[src/rtl/piso_pkg.sv]
// piso_pkg: shared definitions for the parallel-in/serial-out stage.
//   - piso_state_e : one-hot FSM states (ST_IDLE, ST_SHIFT, ST_PARITY)
//   - PISO_WIDTH_DEFAULT / PISO_IDLE_BIT_DEFAULT : parameter defaults
//   - even_parity() : XOR reduction of a (zero-extended) word
package piso_pkg;

  typedef enum logic [2:0] {
    ST_IDLE   = 3'b001,
    ST_SHIFT  = 3'b010,
    ST_PARITY = 3'b100
  } piso_state_e;

  localparam int unsigned PISO_WIDTH_DEFAULT    = 8;
  localparam logic        PISO_IDLE_BIT_DEFAULT = 1'b0;

  // Zero-extension does not change an XOR reduction, so any word up to
  // 32 bits can be passed in.
  function automatic logic even_parity(input logic [31:0] word);
    return ^word;
  endfunction

endpackage

[src/rtl/piso_hold_buf.sv]
// piso_hold_buf: one-entry holding register in front of the shifter.
// Ports:
//   clk, rst        clock, synchronous active-high reset
//   in_data         parallel word offered upstream
//   in_valid        in_data is valid
//   in_ready        buffer empty and not in reset (accept = in_valid && in_ready)
//   bypass          shifter is at a word boundary and takes the accepted word
//                   directly, so it must not be captured here
//   consume         shifter loads the held word at this edge
//   hold_data       held word
//   hold_valid      a word is held
module piso_hold_buf
  import piso_pkg::*;
#(
  parameter int unsigned WIDTH = PISO_WIDTH_DEFAULT
) (
  input  logic             clk,
  input  logic             rst,
  input  logic [WIDTH-1:0] in_data,
  input  logic             in_valid,
  output logic             in_ready,
  input  logic             bypass,
  input  logic             consume,
  output logic [WIDTH-1:0] hold_data,
  output logic             hold_valid
);

  logic             hold_valid_q, hold_valid_d;
  logic [WIDTH-1:0] hold_data_q, hold_data_d;
  logic             accept;

  assign in_ready   = !hold_valid_q && !rst;
  assign accept     = in_valid && in_ready;
  assign hold_data  = hold_data_q;
  assign hold_valid = hold_valid_q;

  // Accept only happens while empty, so capture and consume never collide.
  always_comb begin
    hold_valid_d = hold_valid_q;
    hold_data_d  = hold_data_q;
    if (consume) begin
      hold_valid_d = 1'b0;
    end
    if (accept && !bypass) begin
      hold_valid_d = 1'b1;
      hold_data_d  = in_data;
    end
  end

  always_ff @(posedge clk) begin
    if (rst) begin
      hold_valid_q <= 1'b0;
      hold_data_q  <= '0;
    end else begin
      hold_valid_q <= hold_valid_d;
      hold_data_q  <= hold_data_d;
    end
  end

endmodule

[src/rtl/piso_serializer.sv]
// piso_serializer: accepts WIDTH-bit words over valid/ready and emits them
// one bit per clock, MSB first, with a one-entry holding buffer so that
// back-to-back words stream without gaps. Drives IDLE_BIT when idle.
// Optional feature (macro PISO_PARITY_EN): one even-parity bit follows the
// LSB of every word, making the word period WIDTH+1.
// Ports:
//   clk, rst     clock, synchronous active-high reset
//   in_data      parallel word
//   in_valid     in_data valid
//   in_ready     stage can accept (= !hold_valid && !rst)
//   dout         registered serial bit
//   dout_valid   dout carries a word (or parity) bit
//   sof          dout is the MSB of a word
//
// state     | meaning
// ST_IDLE   | no word in flight, dout = IDLE_BIT
// ST_SHIFT  | shifting a word, cnt = bits remaining after the one shown
// ST_PARITY | parity bit shown (PISO_PARITY_EN only)
module piso_serializer
  import piso_pkg::*;
#(
  parameter int unsigned WIDTH    = PISO_WIDTH_DEFAULT,
  parameter logic        IDLE_BIT = PISO_IDLE_BIT_DEFAULT
) (
  input  logic             clk,
  input  logic             rst,
  input  logic [WIDTH-1:0] in_data,
  input  logic             in_valid,
  output logic             in_ready,
  output logic             dout,
  output logic             dout_valid,
  output logic             sof
);

  localparam int unsigned   CW       = $clog2(WIDTH);
  localparam logic [CW-1:0] CNT_LAST = CW'(WIDTH - 1);

  piso_state_e      state_q, state_d;
  logic [WIDTH-1:0] sh_q, sh_d;
  logic [CW-1:0]    cnt_q, cnt_d;
  logic             dout_q, dout_d;
  logic             dout_valid_q, dout_valid_d;
  logic             sof_q, sof_d;
`ifdef PISO_PARITY_EN
  logic             par_q, par_d;
`endif

  logic             hold_valid;
  logic [WIDTH-1:0] hold_data;
  logic             accept;
  logic             boundary;
  logic             consume;
  logic             load;
  logic [WIDTH-1:0] load_word;

  piso_hold_buf #(
    .WIDTH (WIDTH)
  ) u_hold_buf (
    .clk        (clk),
    .rst        (rst),
    .in_data    (in_data),
    .in_valid   (in_valid),
    .in_ready   (in_ready),
    .bypass     (boundary),
    .consume    (consume),
    .hold_data  (hold_data),
    .hold_valid (hold_valid)
  );

  assign accept    = in_valid && in_ready;
  // A held word always wins; in_ready is low whenever one is held.
  assign load_word = hold_valid ? hold_data : in_data;

  always_comb begin
    state_d      = state_q;
    sh_d         = sh_q;
    cnt_d        = cnt_q;
    dout_d       = dout_q;
    dout_valid_d = dout_valid_q;
    sof_d        = sof_q;
`ifdef PISO_PARITY_EN
    par_d        = par_q;
`endif
    boundary     = 1'b0;
    consume      = 1'b0;
    load         = 1'b0;

    case (state_q)
      ST_SHIFT: begin
        if (cnt_q != '0) begin
          sh_d         = sh_q << 1;
          dout_d       = sh_d[WIDTH-1];
          cnt_d        = cnt_q - CW'(1);
          dout_valid_d = 1'b1;
          sof_d        = 1'b0;
        end else begin
`ifdef PISO_PARITY_EN
          state_d      = ST_PARITY;
          dout_d       = par_q;
          dout_valid_d = 1'b1;
          sof_d        = 1'b0;
`else
          boundary     = 1'b1;
`endif
        end
      end
`ifdef PISO_PARITY_EN
      ST_PARITY: boundary = 1'b1;
`endif
      // ST_IDLE and any illegal encoding recover through a word boundary.
      default:   boundary = 1'b1;
    endcase

    if (boundary) begin
      if (hold_valid) begin
        consume = 1'b1;
        load    = 1'b1;
      end else if (accept) begin
        load    = 1'b1;
      end

      if (load) begin
        sh_d         = load_word;
        dout_d       = load_word[WIDTH-1];
        cnt_d        = CNT_LAST;
        sof_d        = 1'b1;
        dout_valid_d = 1'b1;
        state_d      = ST_SHIFT;
`ifdef PISO_PARITY_EN
        par_d        = even_parity(32'(load_word));
`endif
      end else begin
        dout_d       = IDLE_BIT;
        dout_valid_d = 1'b0;
        sof_d        = 1'b0;
        state_d      = ST_IDLE;
      end
    end
  end

  always_ff @(posedge clk) begin
    if (rst) begin
      state_q      <= ST_IDLE;
      sh_q         <= '0;
      cnt_q        <= '0;
      dout_q       <= IDLE_BIT;
      dout_valid_q <= 1'b0;
      sof_q        <= 1'b0;
`ifdef PISO_PARITY_EN
      par_q        <= 1'b0;
`endif
    end else begin
      state_q      <= state_d;
      sh_q         <= sh_d;
      cnt_q        <= cnt_d;
      dout_q       <= dout_d;
      dout_valid_q <= dout_valid_d;
      sof_q        <= sof_d;
`ifdef PISO_PARITY_EN
      par_q        <= par_d;
`endif
    end
  end

  assign dout       = dout_q;
  assign dout_valid = dout_valid_q;
  assign sof        = sof_q;

endmodule

[config.mk]
export PLATFORM = asap7
export DESIGN_NAME = piso_serializer
export DESIGN_NICKNAME = d
export VERILOG_FILES = /design/src/rtl/piso_pkg.sv /design/src/rtl/piso_hold_buf.sv /design/src/rtl/piso_serializer.sv
export SDC_FILE = /design/constraint.sdc
export NUM_CORES = 1
export LEC_CHECK = 0
export ABC_AREA = 0
export BUFFER_PORTS_ARGS = -buffer_cell BUFx2_ASAP7_75t_R
export CELL_PAD_IN_SITES_DETAIL_PLACEMENT = 1
export CELL_PAD_IN_SITES_GLOBAL_PLACEMENT = 2
export CORE_ASPECT_RATIO = 1.2
export CORE_MARGIN = 1.5
export CORE_UTILIZATION = 26
export CORNER = BC
export CTS_BUF_LIST = BUFx4_ASAP7_75t_R BUFx8_ASAP7_75t_R BUFx16f_ASAP7_75t_R
export DETAILED_ROUTE_END_ITERATION = 7
export GPL_ROUTABILITY_DRIVEN = 0
export GPL_TIMING_DRIVEN = 0
export PLACE_DENSITY = 0.7
export SETUP_SLACK_MARGIN = 40.0
export SLEW_MARGIN = 20
export SYNTH_ARGS = -nofsm -noshare
export SYNTH_HDL_FRONTEND = slang
export SYNTH_SLANG_ARGS = --single-unit
[constraint.sdc]
# times in ps, capacitances in fF
create_clock -name clk -period 173 [get_ports clk]
set_input_delay 34.6 -clock clk [delete_from_list [all_inputs] [get_ports clk]]
set_output_delay 34.6 -clock clk [all_outputs]
set_load 2 [all_outputs]
Yosys cells after proc, flatten, opt, wreduce, memory -nomap -nowiden
Index checks and enable logic that the tools add are counted.

storage, ports and cells
  register bits after elaboration = 26
  bits of input ports = 11
  output and inout port bits = 4

operators by class
  $add $sub $neg = 1
  equality and inequality tests = 1
  multiplexer cells = 30
  reductions and logical operators = 11

operator list
  operator                                                                number
  8-bit two-way mux                                                       5
  1-bit two-way mux                                                       20
  3-bit two-way mux                                                       4
  2-bit nonzero test                                                      3
  3-bit by 2-bit equality test with 1-bit output (second input constant)  1
  1-bit logical AND                                                       3
  1-bit logical NOT                                                       3
  3-bit nonzero test                                                      1
  3-bit by 1-bit subtractor with 3-bit output (second input constant)     1
  2-bit two-way mux                                                       1
  2-bit AND reduction                                                     1

Logic depth before layout (Yosys ltp)
Gate-level depths: netlist (run 1).

  word-level depth = 8
  depth in mapped cells = 6
  mapped depth without buffers = 4

Cells and area by module
Synthesis (run 1) repeated with hierarchy kept, for this count alone.

unflattened totals
  cell total of the unflattened synthesis = 148
  area total of the unflattened synthesis = 18.327 um^2

modules (own cells, without submodules)
  module           times used  cells each  area each (um^2)
  piso_serializer  1           96          11.751
  piso_hold_buf    1           52          6.576

Least setup slack after synthesis (run 1)
No wires, ideal clock.

  path type = register to register
  from = register cnt_q[0]
  to = register u_hold_buf.hold_data_q[6], in the netlist u_hold_buf.hold_data[6]
  library setup time = 15.2 ps
  arrival time = 155.6 ps
  required time = 157.8 ps
  slack = 2.2 ps
  stages on the path, launching flop included = 7
  path buffers = 2
  period minus slack after synthesis = 170.8 ps
  cells stage by stage = DFFHQNx1 > AND3x2 > OR5x1 > BUFx6f > BUFx12f > NAND2x1 > OA211x2

on the way
  cells in the longest elaborated chain, start to end = 5

RTL lines
  element                 line                    text
  start, declared         piso_serializer.sv:40   logic [CW-1:0] cnt_q, cnt_d;
  start signal, assigned  piso_serializer.sv:155  cnt_q <= cnt_d;
  3-bit nonzero test      piso_serializer.sv:90   if (cnt_q != '0) begin
  1-bit two-way mux       piso_serializer.sv:90
  1-bit two-way mux       piso_serializer.sv:88   case (state_q)
  1-bit logical NOT       piso_hold_buf.sv:44     if (accept && !bypass) begin
  1-bit logical AND       piso_hold_buf.sv:44
  end signal, assigned    piso_hold_buf.sv:56     hold_data_q <= hold_data_d;
  end, declared           piso_hold_buf.sv:29     logic [WIDTH-1:0] hold_data_q, hold_data_d;

No other way between the ends.
A chain may end at the register's enable or synchronous reset.

Final worst setup path (run 1)
  from = register u_hold_buf.hold_valid_q, in the netlist u_hold_buf.hold_valid
  to = register u_hold_buf.hold_data_q[6], in the netlist u_hold_buf.hold_data[6]

on the way
  cells in the longest elaborated chain, start to end = 4

RTL lines
  element                 line                 text
  start, declared         piso_hold_buf.sv:28  logic hold_valid_q, hold_valid_d;
  start signal, assigned  piso_hold_buf.sv:55  hold_valid_q <= hold_valid_d;
  1-bit logical NOT       piso_hold_buf.sv:32  assign in_ready = !hold_valid_q && !rst;
  1-bit logical AND       piso_hold_buf.sv:32
  1-bit logical AND       piso_hold_buf.sv:33  assign accept = in_valid && in_ready;
  1-bit logical AND       piso_hold_buf.sv:44

No other way between the ends.

==> results of run 1 <==
[per-layer routing]
| metal | GRT usage | vias to the layer above | share of wire |
|---|---|---|---|
| M1 | - | 480 | - |
| M4 | 0.0150 | 6 | 0.068 |
| M6 | 0 | 0 | 0 |
| M2 | 0.0750 | 655 | 0.40 |
| M3 | 0.0771 | 42 | 0.51 |
| M5 | 0.00621 | 0 | 0.018 |
| M7 | 0 | - | 0 |
[synth_stat cells (2+ instances only)]
| master | instances |
|---|---|
| INVx1 | 9 |
| AOI21x1 | 2 |
| INVx2 | 2 |
| BUFx2 | 6 |
| AO21x1 | 5 |
| OA21x2 | 5 |
| OA211x2 | 23 |
| NOR2x1 | 5 |
| AND3x1 | 2 |
| DFFHQNx1 | 24 |
| AND2x2 | 2 |
| NAND2x1 | 21 |
| OAI21x1 | 4 |
[power by group]
group / leakage, uW / total, uW / switching [uW] / internal (uW)
combinational: 0.0112 / 54.2 / 23.8 / 30.4
clock: 0.000228 / 104 / 61.9 / 42.1
sequential: 0.00398 / 222 / 5.24 / 217
total: 0.0154 / 380 / 90.9 / 289
[area by class of cell]
class | count | area share
Buffer | 9 | 0.0576
Clock buffer | 3 | 0.0142
Inverter | 11 | 0.0244
Multi-Input combinational cell | 77 | 0.376
Sequential cell | 24 | 0.327
Tap cell | 62 | 0.0841
Timing Repair Buffer | 27 | 0.117
[flip-flops by register name, summed over array words and instances, names as in the netlist]
signal,flops
u_hold_buf.hold_data,8
sh_q,7
cnt_q,3
state_q,2
dout,1
dout_valid,1
sof,1
u_hold_buf.hold_valid,1
[through the flow]
step	instances	instance area [um2]	util	TNS (ps)
floorplan	121	16.7	-	0
global placement	197	19.6	0.323	-16.3
detailed placement	197	19.6	0.323	-18.4
CTS	213	21.5	0.355	0
global route	213	21.5	0.355	0
finish	213	21.5	0.355	0
[path summary, 6_finish.rpt]
path / end / start / depth (start not counted)
setup / recovery: u_hold_buf.hold_data[6] / u_hold_buf.hold_valid / 6
hold / removal: cnt_q[2] / rst / 2
setup reg to reg: u_hold_buf.hold_data[6] / u_hold_buf.hold_valid / 6
hold reg to reg: dout / sh_q[6] / 2
[worst register-to-register path: stages (launching register included)]
cell and delay, ps:
DFFHQNx2 50, INVx3 9, OR5x1 36, BUFx6f 17, BUFx12f 16, NAND2x1 7, OA211x2 20
[timing repair]
action | 4_1_cts | 5_1_grt
endpoints found under the setup margin | 27 | 22
pin swaps | 8 | 2
cloned | 3 | 0
setup buffers | 10 | 0
resized for setup | 16 | 0
[kinds of logic (layout without fill, tap and decap cells)]
kind of cell,after synthesis,in the layout
and+or+nand+nor,36,36
DFF,24,24
AOI/OAI and AO/OA,41,41
buffers and inverters,20,50
==> impl_metrics.json, run 1 <==
{
  "status": "finished clean",
  "fin_ws_ps": 11.9,
  "min_period_ps": 161,
  "hpwlAfterDp_um": 237,
  "tritoncts": "built",
  "initial_core_util": 0.272,
  "clock_path_buffers": 2,
  "crit_family": "flip-flops",
  "cp-end-kind": "flop",
  "avgRoutedWirePerCell_um": 1.60,
  "synth_seq_cells": 24,
  "layout_commonest_cell": "OA211x2",
  "vdd_drop_max_mv": 3.65,
  "synth_nets": 132,
  "drc": 0,
  "m3WireLength_um": 175,
  "portBuffers": 14,
  "synth_seq_area_share": 0.425,
  "fin_nets": 164,
  "post-place-ws_ps": -8.98,
  "ios": 15,
  "route.m4.wl_um": 23,
  "syn_area_per_cell_um2": 0.136,
  "clkLatencyLatePin_ps": 40,
  "ys.warnings.count": 1,
  "first_iter_violations": 16,
  "ys.flop_type": "DFFHQNx1",
  "crit_chain": "INVx3 > OR5x1 > BUFx6f > BUFx12f > NAND2x1 > OA211x2",
  "grt_max_degree": 13,
  "wl_m2_um": 136,
  "rrSetupSlack_ps": 12,
  "grt_overflow": 0,
  "path_max_fanout": 6,
  "n_antenna_cell": 0,
  "cts.hold.buffers_added": 0,
  "cts-root-buf": "BUFx4",
  "numCtsBuffers": 3,
  "ant_nets": 0,
  "grt.total_usage": 0.0360,
  "core-area_um2": 60.6,
  "ys_types": 24,
  "vias": 1183,
  "setup_viol": 0,
  "powerDensity_nw_per_um2": 17700,
  "multiInputGateArea_um2": 8.09,
  "synthArstFlopShare": 0,
  "arrival_ps": 194,
  "finalPower_uw": 380,
  "synthCells": 121,
  "required_ps": 206,
  "worst_pin_slew_ps": 33.7,
  "period_share": 0.931,
  "syn_area_um2": 16.5,
  "synth-compound-area-share": 0.285,
  "drt_pass1_iterations": 3,
  "drv_slew": 0,
  "synth_adder_area_share": 0,
  "die_y_um": 11.7,
  "maxCapViolCount": 0,
  "grt_setup_unrepaired": "yes",
  "synth_comb_area_leader": "compound AO/OA/AOI/OAI gates",
  "mostFrequentLayoutCells": "OA211x2, DFFHQNx1, NAND2x1",
  "hold_viol": 0,
  "grt_pass1_wl_um": 569,
  "cts.sinks": 24,
  "post-synth-top-area-cell": "DFFHQNx1",
  "critical_path_class": "reg -> reg",
  "synthXorXnorAreaFrac": 0,
  "seqCellArea_um2": 7.03,
  "syn2layout_area_growth_pct": 30.6,
  "cp_slowest_stage_delay_ps": 50,
  "synth-simple-area-share": 0.202,
  "startpoint_type": "flop",
  "rows": 31,
  "routed_wl_um": 340,
  "maxSlewHeadroom": 0.895,
  "hold_slack_ps": 2.99,
  "yosysTopAreaCellShare": 0.425,
  "nFillCells": 358,
  "min_path_type": "in -> reg",
  "leakagePower_uw": 0.0154,
  "die_w_um": 10.3,
  "grt_pass1_vias": 1188,
  "drive_gt1_frac": 0.517,
  "via_per_inst": 5.55,
  "cts_htree_levels": 1,
  "clk_pin_slew_ps": 19,
  "yosys-top-cells-area": "DFFHQNx1, OA211x2, NAND2x1, OA21x2, OAI21x1",
  "worst_path_max_delay_cell": "DFFHQNx2",
  "die-area_um2": 120,
  "crit_buf_inv": 3,
  "finalClockSkew_ps": 2.45,
  "fmax_mhz": 6210
}
Note: power is estimated with default switching activity, not from simulation.
==> run 2: changes to the inputs <==
- SETUP_SLACK_MARGIN: 40.0 -> default
==> impl_metrics.json, run 2 (synthesis results as in run 1) <==
{
  "die_y_um": 11.7,
  "period_share": 0.992,
  "worst_pin_slew_ps": 42.7,
  "portBuffers": 14,
  "ios": 15,
  "clkLatencyLatePin_ps": 40,
  "fin_nets": 158,
  "clk_pin_slew_ps": 19,
  "vias": 1110,
  "grt_overflow": 0,
  "arrival_ps": 206,
  "routed_wl_um": 313,
  "syn2layout_area_growth_pct": 25.0,
  "crit_buf_inv": 2,
  "crit_chain": "AND3x4 > OR5x1 > BUFx6f > BUFx6f > NAND2x1 > OA211x2",
  "powerDensity_nw_per_um2": 19600,
  "die-area_um2": 120,
  "switching_share": 0.231,
  "cts_htree_levels": 1,
  "min_to": "cnt_q[2]",
  "crit_family": "simple AND/OR/NAND/NOR gates",
  "reg2reg_to": "u_hold_buf.hold_data[2]",
  "nFillCells": 351,
  "hold_viol": 0,
  "reg2regPathDepth": 6,
  "startpoint_type": "flop",
  "drc": 0,
  "rows": 31,
  "grt_pass1_vias": 1087,
  "die_w_um": 10.3,
  "grt_setup_unrepaired": "yes",
  "largest_register_ffs": 8,
  "fmax_mhz": 5820,
  "p_sw_uw": 93.3,
  "tns_ps": 0,
  "internal_power_uw": 310,
  "setup_viol": 0,
  "drv_slew": 0,
  "reg2reg_from": "cnt_q[1]",
  "critical_path_class": "reg -> reg",
  "seqCellArea_um2": 7.01,
  "leakagePower_uw": 0.0139,
  "required_ps": 207,
  "first_iter_violations": 13,
  "cp_common_cell": "BUFx6f",
  "drive_gt1_frac": 0.479,
  "vdd_drop_max_mv": 4.80,
  "holdCritStartpoint": "rst",
  "cts.sinks": 24,
  "hpwlAfterDp_um": 238,
  "clockPowerShare": 0.331,
  "hold_depth": 2,
  "mostFrequentLayoutCells": "OA211x2, DFFHQNx1, NAND2x1",
  "maxSlewHeadroom": 0.866,
  "n_antenna_cell": 0,
  "initial_core_util": 0.272,
  "cts-root-buf": "BUFx4",
  "numCtsBuffers": 3,
  "grt.total_usage": 0.0318,
  "min_period_ps": 172,
  "grt_pass1_wl_um": 499,
  "worst_path_max_delay_cell": "DFFHQNx1",
  "status": "finished clean",
  "cp_slowest_stage_delay_ps": 47,
  "grt_max_degree": 14,
  "maxCapViolCount": 0,
  "hold_slack_ps": 3.49,
  "core-area_um2": 60.6,
  "rrSetupSlack_ps": 1,
  "drt_pass1_iterations": 2,
  "p_seq_frac": 0.552,
  "tritoncts": "built",
  "ant_nets": 0,
  "path_max_fanout": 6,
  "via_per_inst": 5.34,
  "multiInputGateArea_um2": 8.12,
  "finalClockSkew_ps": 2.06,
  "min_path_type": "in -> reg",
  "clock_path_buffers": 2,
  "cp-end-kind": "flop",
  "combPwrFrac": 0.117,
  "avgRoutedWirePerCell_um": 1.50
}
run 2: power by group through the flow:
stage	Sequential (uW)	Clock (uW)	Combinational, uW
global placement	231	0	44.3
detailed placement	231	0	44.6
finish	223	134	47.2
CTS	222	135	46.3
floorplan	230	0	33.1
global route	223	141	49.7
run 2: area by class of cell:
cell class | count | share of cell area
buffer | 9 | 0.0454
clock buffer | 4 | 0.0234
inverter | 11 | 0.0248
multi-input combinational | 77 | 0.395
sequential | 24 | 0.341
tap | 62 | 0.0879
timing repair buffer | 21 | 0.0829
run 2: repair_timing:
item | 4_1_cts | 5_1_grt
setup buffers | 2 | 4
endpoints found under the setup margin | 2 | 2
pin swaps | 0 | 7
gates resized for setup | 1 | 1
hold buffers | 0 | 0
cloned | 0 | 1
endpoints found under the hold margin | 0 | 0
run 2: how the worst max path moves through the flow:
stage / startpoint / endpoint / slack [ps] / cells after the start
3_5_place_dp: u_hold_buf.hold_valid / u_hold_buf.hold_data[6] / -9 / 6
6_report: cnt_q[1] / u_hold_buf.hold_data[2] / 1 / 6
5_1_grt: cnt_q[2] / u_hold_buf.hold_data[3] / -4 / 6
3_3_place_gp: u_hold_buf.hold_valid / u_hold_buf.hold_data[5] / -8 / 6
2_1_floorplan: cnt_q[0] / u_hold_buf.hold_data[6] / 2 / 6
4_1_cts: cnt_q[1] / u_hold_buf.hold_data[5] / 1 / 6
run 2: worst reg2reg max path: cells and delay by family (launching register included):
kind	cells	stage delay [ps]
buf+inv	2	33
simple gates	3	66
compound gates	1	20
flops	1	47
run 2: metrics by stage:
step | setup slack [ps] | util | cell area [um2] | std cells | power (uW)
floorplan | 2.21 | - | 16.5 | 121 | 263
global placement | -8.36 | 0.318 | 19.3 | 197 | 275
detailed placement | -9.04 | 0.318 | 19.3 | 197 | 276
CTS | 0.972 | 0.330 | 20.0 | 203 | 404
global route | -3.62 | 0.340 | 20.6 | 208 | 414
finish | 1.31 | 0.340 | 20.6 | 208 | 403
run 2: metal layers:
layer  up-vias  routed length [um]  track usage
M1         469                   -            -
M2         608                 135       0.0667
M3          24                 158       0.0663
M4           9                  14       0.0121
M5           0                   5      0.00828
M6           0                   0            0
M7           -                   0            0
==> run 3: changes to the inputs <==
==> constraint.sdc (replaced) <==
# times in ps, capacitances in fF
create_clock -name clk -period 173 [get_ports clk]
set_input_delay 0 -clock clk [delete_from_list [all_inputs] [get_ports clk]]
set_output_delay 0 -clock clk [all_outputs]
set_load 2 [all_outputs]
==> impl_metrics.json, run 3 (synthesis results as in run 1) <==
{
  "clock_path_buffers": 2,
  "mostFrequentLayoutCells": "BUFx2, OA211x2, DFFHQNx1",
  "rrSetupSlack_ps": 0.2,
  "crit_start": "cnt_q[1]",
  "hold_viol": 0,
  "grt_pass1_wl_um": 531,
  "initial_core_util": 0.272,
  "maxCapViolCount": 0,
  "ios": 15,
  "route.m4.wl_um": 16,
  "finalPower_uw": 413,
  "reg2regPathDepth": 6,
  "required_ps": 207,
  "hpwlAfterDp_um": 238,
  "nFillCells": 361,
  "wl_m2_um": 138,
  "worst_path_max_delay_cell": "DFFHQNx1",
  "worst_pin_slew_ps": 43.2,
  "vias": 1197,
  "cts-root-buf": "BUFx4",
  "grt_setup_unrepaired": "yes",
  "clk_pin_slew_ps": 20,
  "portBuffers": 14,
  "reg2reg_from": "cnt_q[1]",
  "ant_nets": 0,
  "drv_slew": 0,
  "die-area_um2": 120,
  "grt_overflow": 0,
  "routed_wl_um": 333,
  "largest_register_ffs": 8,
  "finalClockSkew_ps": 2.01,
  "grt.total_usage": 0.0335,
  "drive_gt1_frac": 0.542,
  "cp-end-kind": "flop",
  "leakagePower_uw": 0.0148,
  "first_iter_violations": 20,
  "cp_num_cells": 6,
  "hold_slack_ps": 2.69,
  "crit_buf_inv": 2,
  "m3WireLength_um": 169,
  "crit_chain": "AND3x4 > OR5x1 > BUFx6f > BUFx3 > NAND2x1 > OA211x2",
  "status": "finished clean",
  "clkLatencyLatePin_ps": 40,
  "grt_pass1_vias": 1187,
  "grt_max_degree": 14,
  "syn2layout_area_growth_pct": 33.8,
  "fin_nets": 178,
  "core-area_um2": 60.6,
  "min_path_type": "in -> reg",
  "die_y_um": 11.7,
  "min_period_ps": 173,
  "n_antenna_cell": 0,
  "numCtsBuffers": 3,
  "cts.sinks": 24,
  "setup_viol": 0,
  "crit_family": "simple AND/OR/NAND/NOR gates",
  "reg2reg_to": "u_hold_buf.hold_data[3]",
  "startpoint_type": "flop",
  "endpoint": "u_hold_buf.hold_data[3]",
  "cts_htree_levels": 1,
  "drc": 0,
  "drt_pass1_iterations": 3,
  "arrival_ps": 207,
  "layout_commonest_cell": "BUFx2",
  "period_share": 0.999,
  "maxSlewHeadroom": 0.865,
  "rows": 31,
  "die_w_um": 10.3,
  "path_max_fanout": 6,
  "critical_path_class": "reg -> reg",
  "cp_slowest_stage_delay_ps": 47,
  "tritoncts": "built",
  "via_per_inst": 5.25,
  "vdd_drop_max_mv": 4.85,
  "avgRoutedWirePerCell_um": 1.46,
  "fmax_mhz": 5790,
  "powerDensity_nw_per_um2": 18800
}
[run 3: worst min-delay path by stage]
stage	endpoint	depth (start not counted)	from	slack, ps
global route	u_hold_buf.hold_data[2]	4	in_data[2]	2
finish	u_hold_buf.hold_data[4]	4	in_data[4]	3
CTS	u_hold_buf.hold_data[4]	4	in_data[4]	2
floorplan	cnt_q[2]	1	rst	-5
global placement	cnt_q[2]	2	rst	12
detailed placement	cnt_q[2]	2	rst	13
[run 3: final cells by class]
class	instances	area [um2]	share of cell area
Inverter	11	0.510	0.0232
Clock buffer	4	0.481	0.0218
Sequential cell	24	7.01	0.318
Buffer	9	0.933	0.0424
Timing Repair Buffer	41	3.16	0.144
Tap cell	62	1.81	0.0821
Multi-Input combinational cell	77	8.12	0.369
[run 3: timing repair]
| action | CTS | global route |
|---|---|---|
| setup buffers | 2 | 4 |
| hold buffers | 20 | 0 |
| resized for setup | 1 | 1 |
| cloned | 0 | 1 |
| setup endpoints to repair | 2 | 2 |
| pin swaps | 0 | 7 |
| hold endpoints to repair | 13 | 0 |
[run 3: report_power, final]
part           switching [uW]  total (uW)  leakage, uW  internal [uW]
combinational            23.9        57.3       0.0105           33.3
clock                    65.7         134     0.000381           67.8
sequential               6.03         223      0.00394            217
[run 3: worst reg2reg max path: cells and delay by family (launching register included)]
family,cells,stage delay (ps)
AO/OA/AOI/OAI,1,20
buffers and inverters,2,33
flip-flops,1,47
AND/OR/NAND/NOR,3,66
[run 3: metrics by stage]
step	instance area (um2)	setup WS [ps]	TNS (ps)	instances	utilization
floorplan	16.5	2.21	0	121	-
global placement	19.3	-8.36	-17.6	197	0.318
detailed placement	19.3	-9.04	-25.2	197	0.318
CTS	21.4	0.972	0	223	0.354
global route	22.0	-3.62	-23.6	228	0.364
finish	22.0	0.217	0	228	0.364
[run 3: routing by layer]
metal / track usage / share of wire / vias up
M1: - / - / 509
M2: 0.0673 / 0.41 / 659
M3: 0.0714 / 0.51 / 20
M4: 0.0131 / 0.048 / 9
M5: 0.0100 / 0.024 / 0
M6: 0 / 0 / 0
M7: 0 / 0 / -
